[config.mk]
export PLATFORM = asap7
export DESIGN_NAME = conv_window_feeder
export DESIGN_NICKNAME = d
export VERILOG_FILES = /design/src/rtl/conv_pkg.sv /design/src/rtl/conv_col_addr_gen.sv /design/src/rtl/conv_window_feeder.sv
export SDC_FILE = /design/constraint.sdc
export NUM_CORES = 1
export LEC_CHECK = 0
export BUFFER_PORTS_ARGS = -buffer_cell BUFx2_ASAP7_75t_R
export CAP_MARGIN = 20
export CORE_ASPECT_RATIO = 1.75
export CORE_MARGIN = 2.5
export CORE_UTILIZATION = 60
export CORNER = TC
export DETAILED_ROUTE_END_ITERATION = 10
export PLACE_DENSITY = 0.85
export SETUP_SLACK_MARGIN = 50.0
export SLEW_MARGIN = 30
export SYNTH_ARGS = -nofsm -noshare
export SYNTH_HDL_FRONTEND = slang
export SYNTH_SLANG_ARGS = --single-unit
export TNS_END_PERCENT = 5
[constraint.sdc]
# times in ps, capacitances in fF
create_clock -name clk -period 1500 [get_ports clk]
set_input_delay 75 -clock clk [delete_from_list [all_inputs] [get_ports clk]]
set_output_delay 75 -clock clk [all_outputs]
set_load 5 [all_outputs]
[src/rtl/conv_pkg.sv]
// Shared types for the convolution window feeder: scan FSM states and scan direction.
package conv_pkg;

  typedef enum logic [2:0] {IDLE, FETCH, SHIFT, PRESENT, DONE} feed_state_e;
  typedef enum logic {DIR_LR, DIR_RL} scan_dir_e;

  function automatic scan_dir_e flip_dir(input scan_dir_e d);
    return (d == DIR_LR) ? DIR_RL : DIR_LR;
  endfunction

endpackage

[src/rtl/conv_col_addr_gen.sv]
// Column address generator: tracks the address of the column being fetched and walks
// down it one image row at a time, counting issued reads.
module conv_col_addr_gen #(
  parameter int N     = 11,
  parameter int IMG_W = 64,
  parameter int AW    = 16
) (
  input  logic          clk,
  input  logic          rstn,
  input  logic          load,
  input  logic [AW-1:0] base,
  input  logic          step_left,
  input  logic          step_right,
  input  logic          next_row,
  input  logic          fetch_begin,
  input  logic          issue,
  output logic [AW-1:0] rd_addr,
  output logic          issue_done
);

  localparam int CW = $clog2(N + 1);

  logic [AW-1:0] col_start_q, col_start_d;
  logic [AW-1:0] off_q, off_d;
  logic [CW-1:0] cnt_q, cnt_d;

  always_comb begin
    col_start_d = col_start_q;
    off_d       = off_q;
    cnt_d       = cnt_q;
    if (load) begin
      col_start_d = base;
    end else if (next_row) begin
      col_start_d = col_start_q + AW'(IMG_W);
    end else if (step_right) begin
      col_start_d = col_start_q + AW'(1);
    end else if (step_left) begin
      col_start_d = col_start_q - AW'(1);
    end
    // Offset runs down the column by one image row per accepted read.
    if (fetch_begin) begin
      off_d = '0;
      cnt_d = '0;
    end else if (issue) begin
      off_d = off_q + AW'(IMG_W);
      cnt_d = cnt_q + CW'(1);
    end
  end

  always_ff @(posedge clk or negedge rstn) begin
    if (!rstn) begin
      col_start_q <= '0;
      off_q       <= '0;
      cnt_q       <= '0;
    end else begin
      col_start_q <= col_start_d;
      off_q       <= off_d;
      cnt_q       <= cnt_d;
    end
  end

  assign rd_addr    = col_start_q + off_q;
  assign issue_done = (cnt_q == CW'(N));

endmodule

[src/rtl/conv_window_feeder.sv]
// Serpentine scan sequencer: fetches N-pixel image columns, shifts them into the
// kernel-window bank and hands each complete N x N window to the convolver.
module conv_window_feeder #(
  parameter int N     = 11,
  parameter int B     = 8,
  parameter int IMG_W = 64,
  parameter int IMG_H = 64,
  parameter int AW    = 16
) (
  input  logic                       clk,
  input  logic                       rstn,
  input  logic                       start,
  input  logic [AW-1:0]              img_base,
  output logic                       busy,
  output logic                       done,
  output logic                       rd_req,
  output logic [AW-1:0]              rd_addr,
  input  logic                       rd_ready,
  input  logic                       rd_rvalid,
  input  logic [B-1:0]               rd_rdata,
  output logic [N*B-1:0]             col_data,
  output logic                       up_en,
  output logic                       down_en,
  output logic                       dir,
  output logic                       win_valid,
  input  logic                       win_ready,
  output logic [$clog2(IMG_W)-1:0]   win_x,
  output logic [$clog2(IMG_H)-1:0]   win_y
);

  import conv_pkg::*;

  localparam int XW = $clog2(IMG_W);
  localparam int YW = $clog2(IMG_H);
  localparam int FW = $clog2(N + 1);
  localparam logic [XW-1:0] X_END = XW'(IMG_W - N);
  localparam logic [YW-1:0] Y_END = YW'(IMG_H - N);

  if (N < 2 || N > IMG_W || N > IMG_H) begin : g_bad_geometry
    $error("conv_window_feeder: kernel size N must satisfy 1 < N <= IMG_W and N <= IMG_H");
  end
  if (longint'(IMG_W) * longint'(IMG_H) > (longint'(1) << AW)) begin : g_bad_aw
    $error("conv_window_feeder: AW too narrow for IMG_W*IMG_H pixels");
  end

  feed_state_e           state_q, state_d;
  scan_dir_e             dir_q, dir_d;
  logic [XW-1:0]         win_x_q, win_x_d;
  logic [YW-1:0]         win_y_q, win_y_d;
  logic [FW-1:0]         fill_q, fill_d;
  logic [FW-1:0]         rsp_cnt_q, rsp_cnt_d;
  logic [N-1:0][B-1:0]   col_data_q, col_data_d;

  logic ag_load, ag_step_left, ag_step_right, ag_next_row, ag_fetch_begin, ag_issue;
  logic ag_issue_done;
  logic row_end, last_row;

  conv_col_addr_gen #(
    .N     (N),
    .IMG_W (IMG_W),
    .AW    (AW)
  ) u_addr_gen (
    .clk         (clk),
    .rstn        (rstn),
    .load        (ag_load),
    .base        (img_base),
    .step_left   (ag_step_left),
    .step_right  (ag_step_right),
    .next_row    (ag_next_row),
    .fetch_begin (ag_fetch_begin),
    .issue       (ag_issue),
    .rd_addr     (rd_addr),
    .issue_done  (ag_issue_done)
  );

  assign row_end  = (dir_q == DIR_LR) ? (win_x_q == X_END) : (win_x_q == '0);
  assign last_row = (win_y_q == Y_END);

  always_comb begin
    state_d        = state_q;
    dir_d          = dir_q;
    win_x_d        = win_x_q;
    win_y_d        = win_y_q;
    fill_d         = fill_q;
    rsp_cnt_d      = rsp_cnt_q;
    col_data_d     = col_data_q;
    ag_load        = 1'b0;
    ag_step_left   = 1'b0;
    ag_step_right  = 1'b0;
    ag_next_row    = 1'b0;
    ag_fetch_begin = 1'b0;
    ag_issue       = 1'b0;
    unique case (state_q)
      IDLE: begin
        if (start) begin
          ag_load        = 1'b1;
          ag_fetch_begin = 1'b1;
          dir_d          = DIR_LR;
          win_x_d        = '0;
          win_y_d        = '0;
          fill_d         = '0;
          rsp_cnt_d      = '0;
          state_d        = FETCH;
        end
      end
      FETCH: begin
        ag_issue = rd_req && rd_ready;
        if (rd_rvalid) begin
          for (int i = 0; i < N; i++) begin
            if (rsp_cnt_q == FW'(i)) col_data_d[i] = rd_rdata;
          end
          if (rsp_cnt_q == FW'(N - 1)) begin
            rsp_cnt_d = '0;
            state_d   = SHIFT;
          end else begin
            rsp_cnt_d = rsp_cnt_q + FW'(1);
          end
        end
      end
      SHIFT: begin
        // fill saturates at N, so a step shift always lands in PRESENT.
        if (fill_q < FW'(N - 1)) begin
          fill_d         = fill_q + FW'(1);
          ag_step_right  = (dir_q == DIR_LR);
          ag_step_left   = (dir_q == DIR_RL);
          ag_fetch_begin = 1'b1;
          state_d        = FETCH;
        end else begin
          fill_d  = FW'(N);
          state_d = PRESENT;
        end
      end
      PRESENT: begin
        if (win_ready) begin
          if (row_end && last_row) begin
            state_d = DONE;
          end else if (row_end) begin
            // The refill of the next row starts at the column the previous row ended on.
            win_y_d        = win_y_q + YW'(1);
            dir_d          = flip_dir(dir_q);
            fill_d         = '0;
            ag_next_row    = 1'b1;
            ag_fetch_begin = 1'b1;
            state_d        = FETCH;
          end else begin
            win_x_d        = (dir_q == DIR_LR) ? win_x_q + XW'(1) : win_x_q - XW'(1);
            ag_step_right  = (dir_q == DIR_LR);
            ag_step_left   = (dir_q == DIR_RL);
            ag_fetch_begin = 1'b1;
            state_d        = FETCH;
          end
        end
      end
      DONE: begin
        state_d = IDLE;
      end
      default: begin
        state_d = IDLE;
      end
    endcase
  end

  always_ff @(posedge clk or negedge rstn) begin
    if (!rstn) begin
      state_q    <= IDLE;
      dir_q      <= DIR_LR;
      win_x_q    <= '0;
      win_y_q    <= '0;
      fill_q     <= '0;
      rsp_cnt_q  <= '0;
      col_data_q <= '0;
    end else begin
      state_q    <= state_d;
      dir_q      <= dir_d;
      win_x_q    <= win_x_d;
      win_y_q    <= win_y_d;
      fill_q     <= fill_d;
      rsp_cnt_q  <= rsp_cnt_d;
      col_data_q <= col_data_d;
    end
  end

  assign busy      = (state_q != IDLE) && (state_q != DONE);
  assign done      = (state_q == DONE);
  assign rd_req    = (state_q == FETCH) && !ag_issue_done;
  assign up_en     = (state_q == SHIFT) && (dir_q == DIR_LR);
  assign down_en   = (state_q == SHIFT) && (dir_q == DIR_RL);
  assign dir       = (dir_q == DIR_RL);
  assign win_valid = (state_q == PRESENT);
  assign win_x     = win_x_q;
  assign win_y     = win_y_q;
  assign col_data  = col_data_q;

endmodule

---- After elaboration in Yosys (flattened, before gate mapping) ----
Index checks and enable logic that the tools add are counted.
storage, ports and cells
  register bits ........................... 148
  logic and storage cells ................. 152
  input port bits ......................... 30
operators by class
  bitwise gates (word level) .............. 1
  reductions and logical operators ........ 32
  add/subtract/negate cells ............... 11
  multiplexer cells ....................... 62
  magnitude comparators ................... 1
  eq/ne operators ......................... 25
operators with widths
  cell                                                  count
  2-to-1 mux 16 bit                                     6
  2-to-1 mux 6 bit                                      8
  2-to-1 mux 4 bit                                      9
  AND reduction 3 bit                                   12
  adder 16 x 7 -> 16 bit (second input constant)        2
  2-to-1 mux 1 bit                                      24
  case mux 6 bit (2 select lines)                       2
  adder 16 x 1 -> 16 bit (second input constant)        1
  adder 16 bit                                          1
  equality test 4 x 3 -> 1 bit (second input constant)  4
  equality test 4 bit (second input constant)           4
  subtractor 16 x 1 -> 16 bit (second input constant)   1
  2-to-1 mux 3 bit                                      5
  AND reduction 5 bit                                   3
  adder 4 x 1 -> 4 bit (second input constant)          3
  adder 6 x 1 -> 6 bit (second input constant)          2
  equality test 6 bit (second input constant)           2
  case mux 3 bit (4 select lines)                       1
  case mux 4 bit (3 select lines)                       1
  inequality test 2 bit (second input constant)         5
  equality test 4 x 2 -> 1 bit (second input constant)  2
  case mux 4 bit (2 select lines)                       1
  equality test 3 x 2 -> 1 bit (second input constant)  2
  logical AND 1 bit                                     6
  19 further kinds                                      25

---- Longest topological paths before layout ----
Gate-level depths: netlist of run 1.
  depth after elaboration ................. 10
  depth in mapped cells ................... 17

---- Modules after synthesis ----
From an unflattened synthesis of run 1, not the netlist that was laid out.
second synthesis, totals
  cell total of the unflattened synthesis .. 907
  area total of the unflattened synthesis .. 123.799 um2
by module, submodules not included
  module              instances  cells an instance  area an instance (um2)
  conv_window_feeder  1          582                82.231
  conv_col_addr_gen   1          325                41.568

---- Worst setup path after synthesis of run 1 ----
Ideal clock, no wire load.
  path kind ............................... register -> register
  start ................................... reg dir_q (netlist: dir)
  end ..................................... reg u_addr_gen.col_start_q[8]
  stages on the path, launching flop included .. 15
  clock period less this slack ............ 537.5 ps
  path slack .............................. 962.5 ps
  data arrival time ....................... 529.0 ps
  cells stage by stage .................... DFFASRHQNx1 INVx4 OR5x1 AO221x2 NAND2x2 INVx2 BUFx3 FAx1 AND4x1 INVx1 OR5x1 OA211x2 XOR2x2 OR3x1 OA211x2
between the ends
  cells in the longest elaborated chain, start to end .. 8
  elaborated cells on any way between the ends .. 21
RTL lines
  element                                                RTL line                                                                        source
  start: declaration                                     conv_window_feeder.sv:47                                                        scan_dir_e dir_q, dir_d;
  start signal: assignment                               conv_window_feeder.sv:174                                                       dir_q <= dir_d;
  2-to-1 mux 1 bit or NOT 1 bit (tied branches)          conv_window_feeder.sv:76, conv_window_feeder.sv:124, conv_window_feeder.sv:147
  2-to-1 mux 1 bit or logical AND 1 bit (tied branches)  conv_window_feeder.sv:137, conv_window_feeder.sv:135
  2-to-1 mux 1 bit                                       conv_window_feeder.sv:135                                                       if (row_end && last_row) begin
  2-to-1 mux 1 bit                                       conv_window_feeder.sv:134                                                       if (win_ready) begin
  case mux 1 bit (2 select lines)                        conv_window_feeder.sv:93                                                        unique case (state_q)
  2-to-1 mux 16 bit                                      conv_col_addr_gen.sv:35                                                         end else if (step_right) begin
  2-to-1 mux 16 bit                                      conv_col_addr_gen.sv:33                                                         end else if (next_row) begin
  2-to-1 mux 16 bit                                      conv_col_addr_gen.sv:31                                                         if (load) begin
  end signal: assignment                                 conv_col_addr_gen.sv:56                                                         col_start_q <= col_start_d;
  end: declaration                                       conv_col_addr_gen.sv:23                                                         logic [AW-1:0] col_start_q, col_start_d;
Several ways; a longest one is shown, not always the timed one.
A chain may end at the register's enable or synchronous reset.

---- Worst setup path after layout of run 1 ----
  start ................................... reg u_addr_gen.col_start_q[7]
  end ..................................... out rd_addr[15]
between the ends
  cells in the longest elaborated chain, start to end .. 1
RTL lines
  element           RTL line                  source
  adder 16 bit      conv_col_addr_gen.sv:62   assign rd_addr = col_start_q + off_q;
  end: declaration  conv_window_feeder.sv:17  output logic [AW-1:0] rd_addr,
No other way between the ends.

==> results of run 1 <==
[worst paths after layout]
check	start	end	slack, ps	cells past startpoint
min in group asynchronous	rstn	col_data[34]$_DFFE_PN0P_	15	1
hold reg to reg	win_x[4]$_DFFE_PN0P_	win_x[4]$_DFFE_PN0P_	63	1
setup / recovery	u_addr_gen.col_start_q[7]$_DFFE_PN0P_	rd_addr[15]	909	10
hold / removal	img_base[5]	u_addr_gen.col_start_q[5]$_DFFE_PN0P_	11	3
setup reg to reg	dir$_DFFE_PN0P_	u_addr_gen.col_start_q[8]$_DFFE_PN0P_	912	13
max in group asynchronous	rstn	u_addr_gen.col_start_q[8]$_DFFE_PN0P_	1289	2
[worst min-delay path: cells and delay by family]
kind                   cells  cell delay (ps)
AO/OA/AOI/OAI              2               19
buffers and inverters      1               16
[power by group through the flow]
stage	clock [mW]	combinational (mW)	sequential (mW)
2_1_floorplan	0	0.302	0.216
3_3_place_gp	0	0.360	0.232
3_5_place_dp	0	0.363	0.233
4_1_cts	0.107	0.364	0.231
5_1_grt	0.111	0.378	0.235
6_report	0.107	0.361	0.232
[area by class of cell]
class,instances,share of cell area
Inverter,145,0.0456
Clock inverter,7,0.00431
Timing Repair Buffer,153,0.0788
Clock buffer,24,0.0315
Sequential cell,142,0.379
Multi-Input combinational cell,542,0.389
Tap cell,136,0.0279
Tie cell,142,0.0437
[cells in the final DEF (no fill, tap or decap), drive strengths merged, types with 3 or more instances in the layout]
cell	netlist	routed
OR3	23	23
OA21	20	20
XOR2	16	16
XNOR2	28	28
AO22	6	6
MAJ	5	5
NAND2	24	24
DFFASRHQN	142	142
NOR2	105	105
AO32	12	12
AO221	3	3
AO21	129	129
TIEHI	1	142
AND3	38	38
OR4	10	10
INV	145	152
AND2	28	28
AND4	17	17
OAI21	14	14
OR2	14	14
OAI22	5	5
OA211	10	10
NOR3	4	4
BUF	57	177
OR5	12	12
AOI21	7	7
[flip-flops by register name, indices dropped and copies added (netlist names)]
register / cells
win_y: 6
u_addr_gen.cnt_q: 4
u_addr_gen.col_start_q: 16
state_q: 3
rsp_cnt_q: 4
win_x: 6
dir: 1
u_addr_gen.off_q: 10
col_data: 88
fill_q: 4
[cells by family (layout without fill, tap and decap cells)]
| family | after synthesis | after routing | share of synthesized area |
|---|---|---|---|
| other | 1 | 142 | 0.000365 |
| flip-flops | 142 | 142 | 0.449 |
| buffers and inverters | 202 | 329 | 0.0895 |
| XOR/XNOR | 44 | 44 | 0.0588 |
| adder cells (fa/ha/maj) | 7 | 7 | 0.00888 |
| AO/OA/AOI/OAI | 213 | 213 | 0.180 |
| AND/OR/NAND/NOR | 278 | 278 | 0.213 |
[layer usage]
| layer | wire (µm) | vias to the layer above | GRT usage | part of all wire |
|---|---|---|---|---|
| M1 | - | 3273 | - | - |
| M2 | 854 | 4719 | 0.169 | 0.31 |
| M4 | 330 | 83 | 0.0366 | 0.12 |
| M7 | 0 | - | 0 | 0 |
| M5 | 93 | 2 | 0.0222 | 0.034 |
| M6 | 0 | 0 | 0 | 0 |
| M3 | 1490 | 591 | 0.201 | 0.54 |
[stage by stage]
| stage | power [mW] | util | std cells | setup slack, ps |
|---|---|---|---|---|
| global route | 0.724 | 0.727 | 1291 | 894 |
| global placement | 0.592 | 0.701 | 1260 | 930 |
| detailed placement | 0.596 | 0.701 | 1260 | 924 |
| finish | 0.699 | 0.727 | 1291 | 909 |
| CTS | 0.703 | 0.727 | 1291 | 909 |
| floorplan | 0.518 | - | 1028 | 962 |
==> implementation parameters, run 1 <==
Parameter                              Value

Power
  Power Internal ... around 0.4 mW
  Peak supply drop ... 2.35 mV
  Sw Share ... 0.430
  Leakage power ... 98.8 nW
  Clock network power share ... 0.153
  Comb pwr share ... 0.516
  P per Cell Area ... a little under 5000 nW/µm²
  Part of the power in registers ... 0.331
  Power dissipated by switching net loads ... 0.300 mW

Finish
  Number of inserted diodes ... 0
  Count of filler cells inserted in the layout ... between 1000 and 1500
  Layout net count ... 1175
  Area used by multi-input combinational logic ... between 50 and 60 µm²
  Final Instance Area ... 142 µm²
  Ratio of cells with drive above 1 in the final layout ... 0.277
  Sequential cell area ... between 50 and 60 µm²
  Area added between synthesis and finish ... 18.5%

CTS
  Number of buffers inserted during clock tree synthesis ... 17
  Count of cells resized by post-cts repair ... 0
  Root buffer cell ... BUFx4_ASAP7_75t_R
  Number of clock sinks ... 142
  Post-CTS clock slew at the launch and capture registers of the worst setup and hold paths ... 16 ps
  Buffer levels on the longest clock path ... 2
  Hold-fix buffers at CTS ... 0
  Clock tree from TritonCTS ... built
  Number of setup buffers added after CTS ... 0
  Skew-Pair Late Insertion Delay ... between 80 and 90 ps
  H-tree levels ... 4

Placement
  Half-perimeter wire length after placement ... 2130 µm
  Weighted congestion reported at the end of routability-driven placement ... 0.553
  Number of port buffers ... 152
  Instance area after placement ... roughly 140 µm²

STA
  Setup violators final ... 0
  Achievable Freq ... 1690 MHz
  Slew Limit Fails ... 0
  Worst Max-Slew Pin Slew ... 222 ps
  Crit share post-route ... 0.394
  Minimum hold slack ... ~11 ps
  Unrepaired setup endpoints after global routing ... no
  Total negative slack ... 0 ps
  Tmin final ... 591 ps
  Slew HR ... 0.307
  Number of failing hold endpoints at the final stage ... 0
  Post-route clock skew ... 5.74 ps

Synth
  Share of flip-flops with an asynchronous set or reset after synthesis ... 1.00
  Per-instance average area after synthesis ... 0.135 µm²
  Cell Area, Synth ... 120 µm²
  Post-synth cell types ... 42
  Register bit count reported by yosys ... 142
  Synth top cells by count ... 142 x DFFASRHQNx1_ASAP7_75t_R, 138 x INVx1_ASAP7_75t_R, 129 x AO21x1_ASAP7_75t_R
  Largest area contributor in the synthesized netlist ... DFFASRHQNx1_ASAP7_75t_R
  Dominant cells by area after synthesis ... DFFASRHQNx1_ASAP7_75t_R 45%, AO21x1_ASAP7_75t_R 9.4%, NOR2x1_ASAP7_75t_R 7.7%
  Area fraction of the dominant cell type after synthesis ... 0.449
  Sequential area share after synthesis ... 0.449
  Post-synthesis instance total ... just under 900
  Count leader, synth ... DFFASRHQNx1_ASAP7_75t_R
  Predominant post-synthesis flop cell ... DFFASRHQNx1_ASAP7_75t_R
  Number of warning messages in the yosys log ... 1

GRT
  Vias in the first global route ... 7866
  Aggregate global routing overflow ... 0
  GRT Overall Usage ... 0.0891
  Maximum number of pins on one net before global-route repair ... 73
  Global-route wire length before repair ... between 4000 and 5000 µm

Route
  Detailed-routing iteration count for the pre-antenna-repair pass ... 4
  Vias after detailed routing ... 8668
  Via-to-Cell Ratio ... 6.71
  Detailed Route WL ... approximately 2800 µm
  Number of remaining DRC errors ... 0
  Routed wire length per instance ... 2.15 µm
  Antenna viol nets, final ... 0
  Initial detailed-routing violation count ... between 150 and 200

Setup path
  Most frequent cell on the critical path ... MAJx2_ASAP7_75t_R
  Kind of cell adding the most delay to the critical path ... adder cells
  Crit path buf inv count ... 1
  Slowest stage delay, CP ... 110 ps
  Endpoint arrival time on the critical path ... 516 ps
  Type of element capturing the critical path ... output port
  Cell-by-cell trace of the critical path ... OA22x2, OA31x2, OA31x2, MAJx2, MAJx2, MAJx2, MAJx2, MAJx2, XNOR2x2, BUFx2
  WP data required ... 1425 ps
  Category of the most critical setup path ... reg2out
  CP max stage cell ... DFFASRHQNx1_ASAP7_75t_R
  CP Launch Type ... flop
  Critical path fanouts, max ... 16

Floorplan
  Starting utilization of the core area ... 0.614
  Row Count ... 68
  I/O Pins ... around 150
  Placeable core region ... 195 µm²
  Die outline area ... 372 µm²
  Die Span X ... 15.7 µm
  Vert. Die Dim ... 23.7 µm

Status
  Outcome ... finished clean

Min path
  Hold/Removal Path Class ... in2reg

Flow run
  Count of max-cap constraint violations ... 0
Power figures use the tool's default switching activity.
==> run 2: changes to the inputs <==
--- a/config.mk
+++ b/config.mk
@@ -9,10 +9,10 @@
 export CAP_MARGIN = 20
 export CORE_ASPECT_RATIO = 1.75
 export CORE_MARGIN = 2.5
-export CORE_UTILIZATION = 60
+export CORE_UTILIZATION = 52
 export CORNER = TC
 export DETAILED_ROUTE_END_ITERATION = 10
-export PLACE_DENSITY = 0.85
+export PLACE_DENSITY = 0.79
 export SETUP_SLACK_MARGIN = 50.0
 export SLEW_MARGIN = 30
 export SYNTH_ARGS = -nofsm -noshare
==> constraint.sdc (replaced) <==
# times in ps, capacitances in fF
create_clock -name clk -period 530 [get_ports clk]
set_input_delay 26.5 -clock clk [delete_from_list [all_inputs] [get_ports clk]]
set_output_delay 26.5 -clock clk [all_outputs]
set_load 5 [all_outputs]
==> implementation parameters, run 2 (synthesis gave the netlist of run 1 again) <==
Parameter                              Value

Finish
  Max FFs per register ... 88 (unchanged)
  Count of filler cells inserted in the layout ... 1174 (+11%)
  Layout net count ... 1265 (+7.7%)
  Final Instance Area ... 150 µm² (+5.7%)
  Ratio of cells with drive above 1 in the final layout ... 0.331 (+0.0536)
  Area added between synthesis and finish ... 25.3%
  Most frequent standard cell in the layout excluding fill and tap cells ... BUFx2_ASAP7_75t_R
  Top library cells by usage in the layout, fill and taps aside ... 216 x BUFx2_ASAP7_75t_R, 142 x DFFASRHQNx1_ASAP7_75t_R, 142 x TIEHIx1_ASAP7_75t_R, 138 x INVx1_ASAP7_75t_R, 129 x AO21x1_ASAP7_75t_R
  Final standard cell utilization of the core ... 0.669 (-0.0584)
  Number of inserted diodes ... 0 (unchanged)

STA
  Slew HR ... 0.491 (+0.185)
  Tmin final ... 486 ps
  Total negative slack ... 0 ps (unchanged)
  Slew Limit Fails ... 0 (unchanged)
  Achievable Freq ... 2060 MHz
  Setup violators final ... 0 (unchanged)
  Crit share post-route ... 0.917
  Unrepaired setup endpoints after global routing ... yes
  Worst Max-Slew Pin Slew ... 163 ps (-59.1 ps)
  Post-route clock skew ... 6.04 ps (+0.302 ps)
  Number of failing hold endpoints at the final stage ... 0 (unchanged)

CTS
  Clock tree from TritonCTS ... built
  H-tree levels ... 4 (unchanged)
  Number of buffers inserted during clock tree synthesis ... 17 (unchanged)
  Post-CTS clock slew at the launch and capture registers of the worst setup and hold paths ... 15 ps (about the same)
  Root buffer cell ... BUFx4_ASAP7_75t_R
  Skew-Pair Late Insertion Delay ... 87 ps (+2 ps)
  Number of clock sinks ... 142 (unchanged)
  Buffer levels on the longest clock path ... 2 (unchanged)

Setup path
  CP Launch Type ... flop
  WP data required ... 608 ps (-817 ps)
  Type of element capturing the critical path ... flop
  Critical path fanouts, max ... 9 (-7)
  Category of the most critical setup path ... reg2reg
  Endpoint arrival time on the critical path ... 564 ps (+48 ps)

Route
  Detailed-routing iteration count for the pre-antenna-repair pass ... 4 (unchanged)
  Routed length on M4 ... 362 µm (+9.7%)
  Antenna viol nets, final ... 0 (unchanged)
  Via-to-Cell Ratio ... 6.59 (-1.9%)
  Number of remaining DRC errors ... 0 (unchanged)
  Vias after detailed routing ... 9172 (+5.8%)
  Routed wire length per instance ... 2.18 µm (+1.4%)
  Detailed Route WL ... 3030 µm (+9.3%)
  DRT M2 WL ... 947 µm (+11%)
  WL M3 ... 1630 µm (+8.8%)
  Initial detailed-routing violation count ... 175 (+1.2%)

Power
  Sw Share ... 0.427 (-0.00216)
  Clock network power share ... 0.152 (about the same)
  Power Internal ... 1.16 mW (+190%)
  Comb pwr share ... 0.536 (+0.020)
  Part of the power in registers ... 0.312 (-0.019)
  P per Cell Area ... 13500 nW/µm² (+170%)
  Power dissipated by switching net loads ... 0.866 mW (+190%)
  Leakage power ... 109 nW (+11%)
  Peak supply drop ... 3.00 mV (+28%)

Floorplan
  Die Span X ... 16.5 µm (+5.1%)
  I/O Pins ... 153 (unchanged)
  Row Count ... 73 (+7.4%)
  Starting utilization of the core area ... 0.534 (-0.0800)
  Vert. Die Dim ... 25.1 µm (+5.9%)
  Placeable core region ... 225 µm² (+15%)
  Die outline area ... 413 µm² (+11%)

GRT
  M4 capacity usage during global routing ... 0.0393 (+0.00276)
  Aggregate global routing overflow ... 0 (unchanged)
  GRT Overall Usage ... 0.0882 (-0.000866)
  Maximum number of pins on one net before global-route repair ... 84 (+15%)
  GR Util M2 ... 0.166 (-0.00293)
  Vias in the first global route ... 8346 (+6.1%)
  M3 layer usage reported by global route ... 0.195 (-0.00624)
  Global-route wire length before repair ... 4610 µm (+7.7%)
  Layer with the highest usage ... M3

Flow run
  Count of max-cap constraint violations ... 0 (unchanged)

Min path
  Hold/Removal Path Class ... in2reg

Status
  Outcome ... finished clean

Placement
  Number of port buffers ... 152 (unchanged)
  Half-perimeter wire length after placement ... 2230 µm (+5.1%)
  Weighted congestion reported at the end of routability-driven placement ... 0.558 (+0.98%)
  Instance area after placement ... 139 µm² (+1.1%)
[run 2: cell types whose count changed in the layout (fill, tap and decap cells not counted)]
cell and change:
BUFx2_ASAP7_75t_R +63, BUFx3_ASAP7_75t_R +23, BUFx8_ASAP7_75t_R +2, BUFx16f_ASAP7_75t_R +1
BUFx24_ASAP7_75t_R +1, BUFx6f_ASAP7_75t_R +1, INVx2_ASAP7_75t_R -1, INVx3_ASAP7_75t_R +1
INVx5_ASAP7_75t_R +1, INVx6_ASAP7_75t_R -1, OR5x1_ASAP7_75t_R -1, OR5x2_ASAP7_75t_R +1
[run 2: per-layer routing]
layer	part of all wire	vias to the layer above
M1	-	3454
M2	0.31	5049
M3	0.54	574
M4	0.12	91
M5	0.030	4
M6	0	0
M7	0	-
[run 2: layout make-up]
cell class | count | area (µm²) | area share
Timing Repair Buffer | 243 | 18.9 | 0.126
Sequential cell | 142 | 53.8 | 0.358
Inverter | 145 | 6.49 | 0.0432
Tie cell | 142 | 6.21 | 0.0413
Clock buffer | 25 | 4.62 | 0.0308
Clock inverter | 7 | 0.598 | 0.00398
Multi-Input combinational cell | 542 | 55.3 | 0.368
Tap cell | 146 | 4.26 | 0.0283
[run 2: final timing paths]
| path | slack, ps | start | cells past startpoint | end |
|---|---|---|---|---|
| worst max-delay path | 44 | dir$_DFFE_PN0P_ | 13 | u_addr_gen.col_start_q[8]$_DFFE_PN0P_ |
| worst min-delay path | 7 | img_base[10] | 5 | u_addr_gen.col_start_q[10]$_DFFE_PN0P_ |
| worst max register to register | 44 | dir$_DFFE_PN0P_ | 13 | u_addr_gen.col_start_q[8]$_DFFE_PN0P_ |
| worst min register to register | 70 | u_addr_gen.col_start_q[1]$_DFFE_PN0P_ | 1 | u_addr_gen.col_start_q[1]$_DFFE_PN0P_ |
| max in group asynchronous | 358 | rstn | 8 | win_y[1]$_DFFE_PN0P_ |
| min in group asynchronous | 9 | rstn | 5 | col_data[72]$_DFFE_PN0P_ |
[run 2: worst max-delay path, cell delays in order (launching register included)]
cell and delay (ps):
DFFASRHQNx1_ASAP7_75t_R 70, INVx4_ASAP7_75t_R 20, OR5x1_ASAP7_75t_R 50, AO221x2_ASAP7_75t_R 52, NAND2x2_ASAP7_75t_R 19, INVx3_ASAP7_75t_R 11, FAx1_ASAP7_75t_R 32, AND4x1_ASAP7_75t_R 37
INVx1_ASAP7_75t_R 13, OR5x1_ASAP7_75t_R 41, OA211x2_ASAP7_75t_R 40, XOR2x2_ASAP7_75t_R 27, OR3x1_ASAP7_75t_R 28, OA211x2_ASAP7_75t_R 35
[run 2: repair_timing]
action / 4_1_cts / 5_1_grt
hold buffers: 58 / 6
endpoints found under the setup margin: 6 / 6
endpoints found under the hold margin: 195 / 20
cloned: 0 / 0
pin swaps: 2 / 2
setup buffers: 7 / 4
gates resized for setup: 4 / 0
[run 2: power groups by stage]
stage | Sequential, mW | Combinational, mW | Clock [mW]
after floorplan | 0.611 | 0.856 | 0
after global placement | 0.637 | 1.05 | 0
after detailed placement | 0.639 | 1.06 | 0
after CTS | 0.630 | 1.09 | 0.312
after global routing | 0.640 | 1.14 | 0.323
final | 0.631 | 1.09 | 0.309
[run 2: stage by stage]
stage	power [mW]	hold WS (ps)	instances	worst slack, ps
global route	2.10	0.553	1392	35.8
floorplan	1.47	5.34	1028	4.49
CTS	2.03	0.989	1380	48.0
detailed placement	1.70	51.1	1283	47.4
finish	2.03	7.01	1392	44.0
global placement	1.69	51.2	1283	49.3
==> run 3: changes to the inputs <==
==> constraint.sdc (replaced) <==
# times in ps, capacitances in fF
create_clock -name clk -period 390 [get_ports clk]
set_input_delay 19.5 -clock clk [delete_from_list [all_inputs] [get_ports clk]]
set_output_delay 19.5 -clock clk [all_outputs]
set_load 5 [all_outputs]
==> implementation parameters, run 3 (synthesis gave the netlist of run 1 again) <==
Parameter                              Value

Power
  Sw Share ... 0.425 (-0.00288)
  Power Internal ... 1.65 mW (+43%)
  Clock network power share ... 0.151 (about the same)
  Power dissipated by switching net loads ... 1.22 mW (+41%)
  Part of the power in registers ... 0.296 (-0.016)
  Peak supply drop ... 4.71 mV (+57%)
  Leakage power ... 124 nW (+13%)
  P per Cell Area ... 18300 nW/µm² (+36%)
  Comb pwr share ... 0.553 (+0.017)

Floorplan
  Starting utilization of the core area ... 0.534 (unchanged)
  Vert. Die Dim ... 25.1 µm (unchanged)
  Die Span X ... 16.5 µm (unchanged)
  Die outline area ... 413 µm² (unchanged)
  I/O Pins ... 153 (unchanged)
  Placeable core region ... 225 µm² (unchanged)
  Row Count ... 73 (unchanged)

Route
  Initial detailed-routing violation count ... 199 (+14%)
  Antenna viol nets, final ... 0 (unchanged)
  Routed wire length per instance ... 2.12 µm (-2.6%)
  Detailed-routing iteration count for the pre-antenna-repair pass ... 4 (unchanged)
  Number of remaining DRC errors ... 0 (unchanged)
  Vias after detailed routing ... 9415 (+2.6%)
  Detailed Route WL ... 3060 µm (+0.99%)
  Via-to-Cell Ratio ... 6.52 (-0.98%)

Finish
  Max FFs per register ... 88 (unchanged)
  Number of inserted diodes ... 0 (unchanged)
  Count of filler cells inserted in the layout ... 1143 (-2.6%)
  Layout net count ... 1316 (+4.0%)
  Area added between synthesis and finish ... 31.1%
  Top library cells by usage in the layout, fill and taps aside ... 204 x BUFx2_ASAP7_75t_R, 142 x DFFASRHQNx1_ASAP7_75t_R, 142 x TIEHIx1_ASAP7_75t_R, 134 x INVx1_ASAP7_75t_R, 129 x AO21x1_ASAP7_75t_R
  Final Instance Area ... 157 µm² (+4.6%)
  Final instance count without filler cells ... 1443 (+3.7%)
  Ratio of cells with drive above 1 in the final layout ... 0.375 (+0.0448)
  Most frequent standard cell in the layout excluding fill and tap cells ... BUFx2_ASAP7_75t_R
  Final standard cell utilization of the core ... 0.700 (+0.0310)

STA
  Number of failing hold endpoints at the final stage ... 0 (unchanged)
  Post-route setup slack ... -88.1 ps (-132 ps)
  Crit share post-route ... 1.23
  Achievable Freq ... ~2100 MHz
  Total negative slack ... -641 ps (-641 ps)
  Slew Limit Fails ... 0 (unchanged)
  Unrepaired setup endpoints after global routing ... yes
  Tmin final ... 478 ps
  Slew HR ... 0.525 (+0.0340)
  Setup violators final ... 13 (+13)
  Post-route clock skew ... 8.83 ps (+2.79 ps)
  Worst Max-Slew Pin Slew ... 152 ps (-10.9 ps)

Status
  Violated checks ... setup timing
  Outcome ... finished with violations

Setup path
  Cell-by-cell trace of the critical path ... OA22x2, OA31x2, OA31x2, MAJx2, MAJx2, MAJx2, MAJx2, MAJx2, XNOR2x2, BUFx6f
  CP max stage cell ... DFFASRHQNx1_ASAP7_75t_R
  Critical path fanouts, max ... 4 (-5)
  Type of element capturing the critical path ... output port
  Most frequent cell on the critical path ... MAJx2_ASAP7_75t_R
  Crit path buf inv count ... 1 (-2)
  Endpoint arrival time on the critical path ... 459 ps (-105 ps)
  WP data required ... 371 ps (-237 ps)
  Kind of cell adding the most delay to the critical path ... adder cells
  CP Launch Type ... flop
  Slowest stage delay, CP ... 70 ps (about the same)
  Category of the most critical setup path ... reg2out

CTS
  Number of clock sinks ... 142 (unchanged)
  Clock tree from TritonCTS ... built
  H-tree levels ... 4 (unchanged)
  Number of buffers inserted during clock tree synthesis ... 17 (unchanged)
  Buffer levels on the longest clock path ... 2 (unchanged)
  Skew-Pair Late Insertion Delay ... 89 ps (+3 ps)
  Root buffer cell ... BUFx4_ASAP7_75t_R
  Post-CTS clock slew at the launch and capture registers of the worst setup and hold paths ... 16 ps (about the same)

Placement
  Pre-CTS worst setup slack ... -69.0 ps (-116 ps)
  Half-perimeter wire length after placement ... 2310 µm (+3.5%)
  Instance area after placement ... 144 µm² (+4.1%)
  Number of port buffers ... 152 (unchanged)
  Weighted congestion reported at the end of routability-driven placement ... 0.556 (-0.27%)
  Number of placed instances, taps included ... 1348 (+5.1%)

Flow run
  Count of max-cap constraint violations ... 0 (unchanged)

Min path
  Hold/Removal Path Class ... in2async

GRT
  Global-route wire length before repair ... 4690 µm (+1.8%)
  Aggregate global routing overflow ... 0 (unchanged)
  Vias in the first global route ... 8617 (+3.2%)
  Maximum number of pins on one net before global-route repair ... 63 (-25%)
  GRT Overall Usage ... 0.0895 (+0.00128)
[run 3: cell count changes in the layout (fill, tap and decap cells not counted), sizes merged]
| cell | change |
|---|---|
| INV | +2 |
| BUF | +49 |
[run 3: per-layer routing]
metal	vias to the layer above	wire, µm	share of wire	global-route usage
M7	-	0	0	0
M6	0	0	0	0
M4	86	377	0.12	0.0382
M1	3555	-	-	-
M2	5123	921	0.30	0.168
M3	651	1670	0.55	0.201
M5	0	90	0.029	0.0252
[run 3: layout make-up]
class                           count  area, µm²  area share
Clock buffer                       23       4.51      0.0287
Inverter                          145       6.58      0.0418
Sequential cell                   142       53.8       0.342
Tap cell                          146       4.26      0.0271
Multi-Input combinational cell    542       56.9       0.362
Clock inverter                      9      0.875     0.00556
Tie cell                          142       6.21      0.0395
Timing Repair Buffer              294       24.1       0.153
[run 3: metrics by stage]
| step | hold WS [ps] | power, mW |
|---|---|---|
| after global placement | 43.8 | 2.35 |
| after global routing | 0.776 | 2.97 |
| after CTS | 0.0742 | 2.84 |
| after floorplan | -1.66 | 1.99 |
| final | 2.95 | 2.88 |
| after detailed placement | 45.4 | 2.37 |
[run 3: worst reg2reg max path: cells and delay by family (launching register included)]
| family | cells | stage delay [ps] |
|---|---|---|
| XOR/XNOR | 1 | 34 |
| flip-flops | 1 | 70 |
| buffers and inverters | 3 | 37 |
| AO/OA/AOI/OAI | 6 | 165 |
| adder cells (fa/ha/maj) | 1 | 32 |
| AND/OR/NAND/NOR | 4 | 115 |
[run 3: what timing repair did]
action,in CTS,in global routing
setup buffers,0,2
hold endpoints to repair,165,3
hold buffers,58,3
endpoints found under the setup margin,81,88
pin swaps,44,27
[run 3: worst paths after layout]
path,from,to,slack [ps],cells after the start
max in group asynchronous,rstn,win_y[4]$_DFFE_PN0P_,330,5
hold / removal,rstn,col_data[8]$_DFFE_PN0P_,3,5
hold reg to reg,win_x[4]$_DFFE_PN0P_,win_x[4]$_DFFE_PN0P_,73,2
setup reg to reg,dir$_DFFE_PN0P_,u_addr_gen.col_start_q[14]$_DFFE_PN0P_,-71,15
min in group clk,start,u_addr_gen.col_start_q[12]$_DFFE_PN0P_,6,4
setup / recovery,u_addr_gen.off_q[7]$_DFFE_PN0P_,rd_addr[15],-88,10
[run 3: power groups by stage]
stage | logic, mW | clock network [mW] | registers, mW
CTS | 1.56 | 0.437 | 0.843
finish | 1.59 | 0.433 | 0.851
global route | 1.66 | 0.451 | 0.864
floorplan | 1.16 | 0 | 0.830
global placement | 1.51 | 0 | 0.849
detailed placement | 1.52 | 0 | 0.851
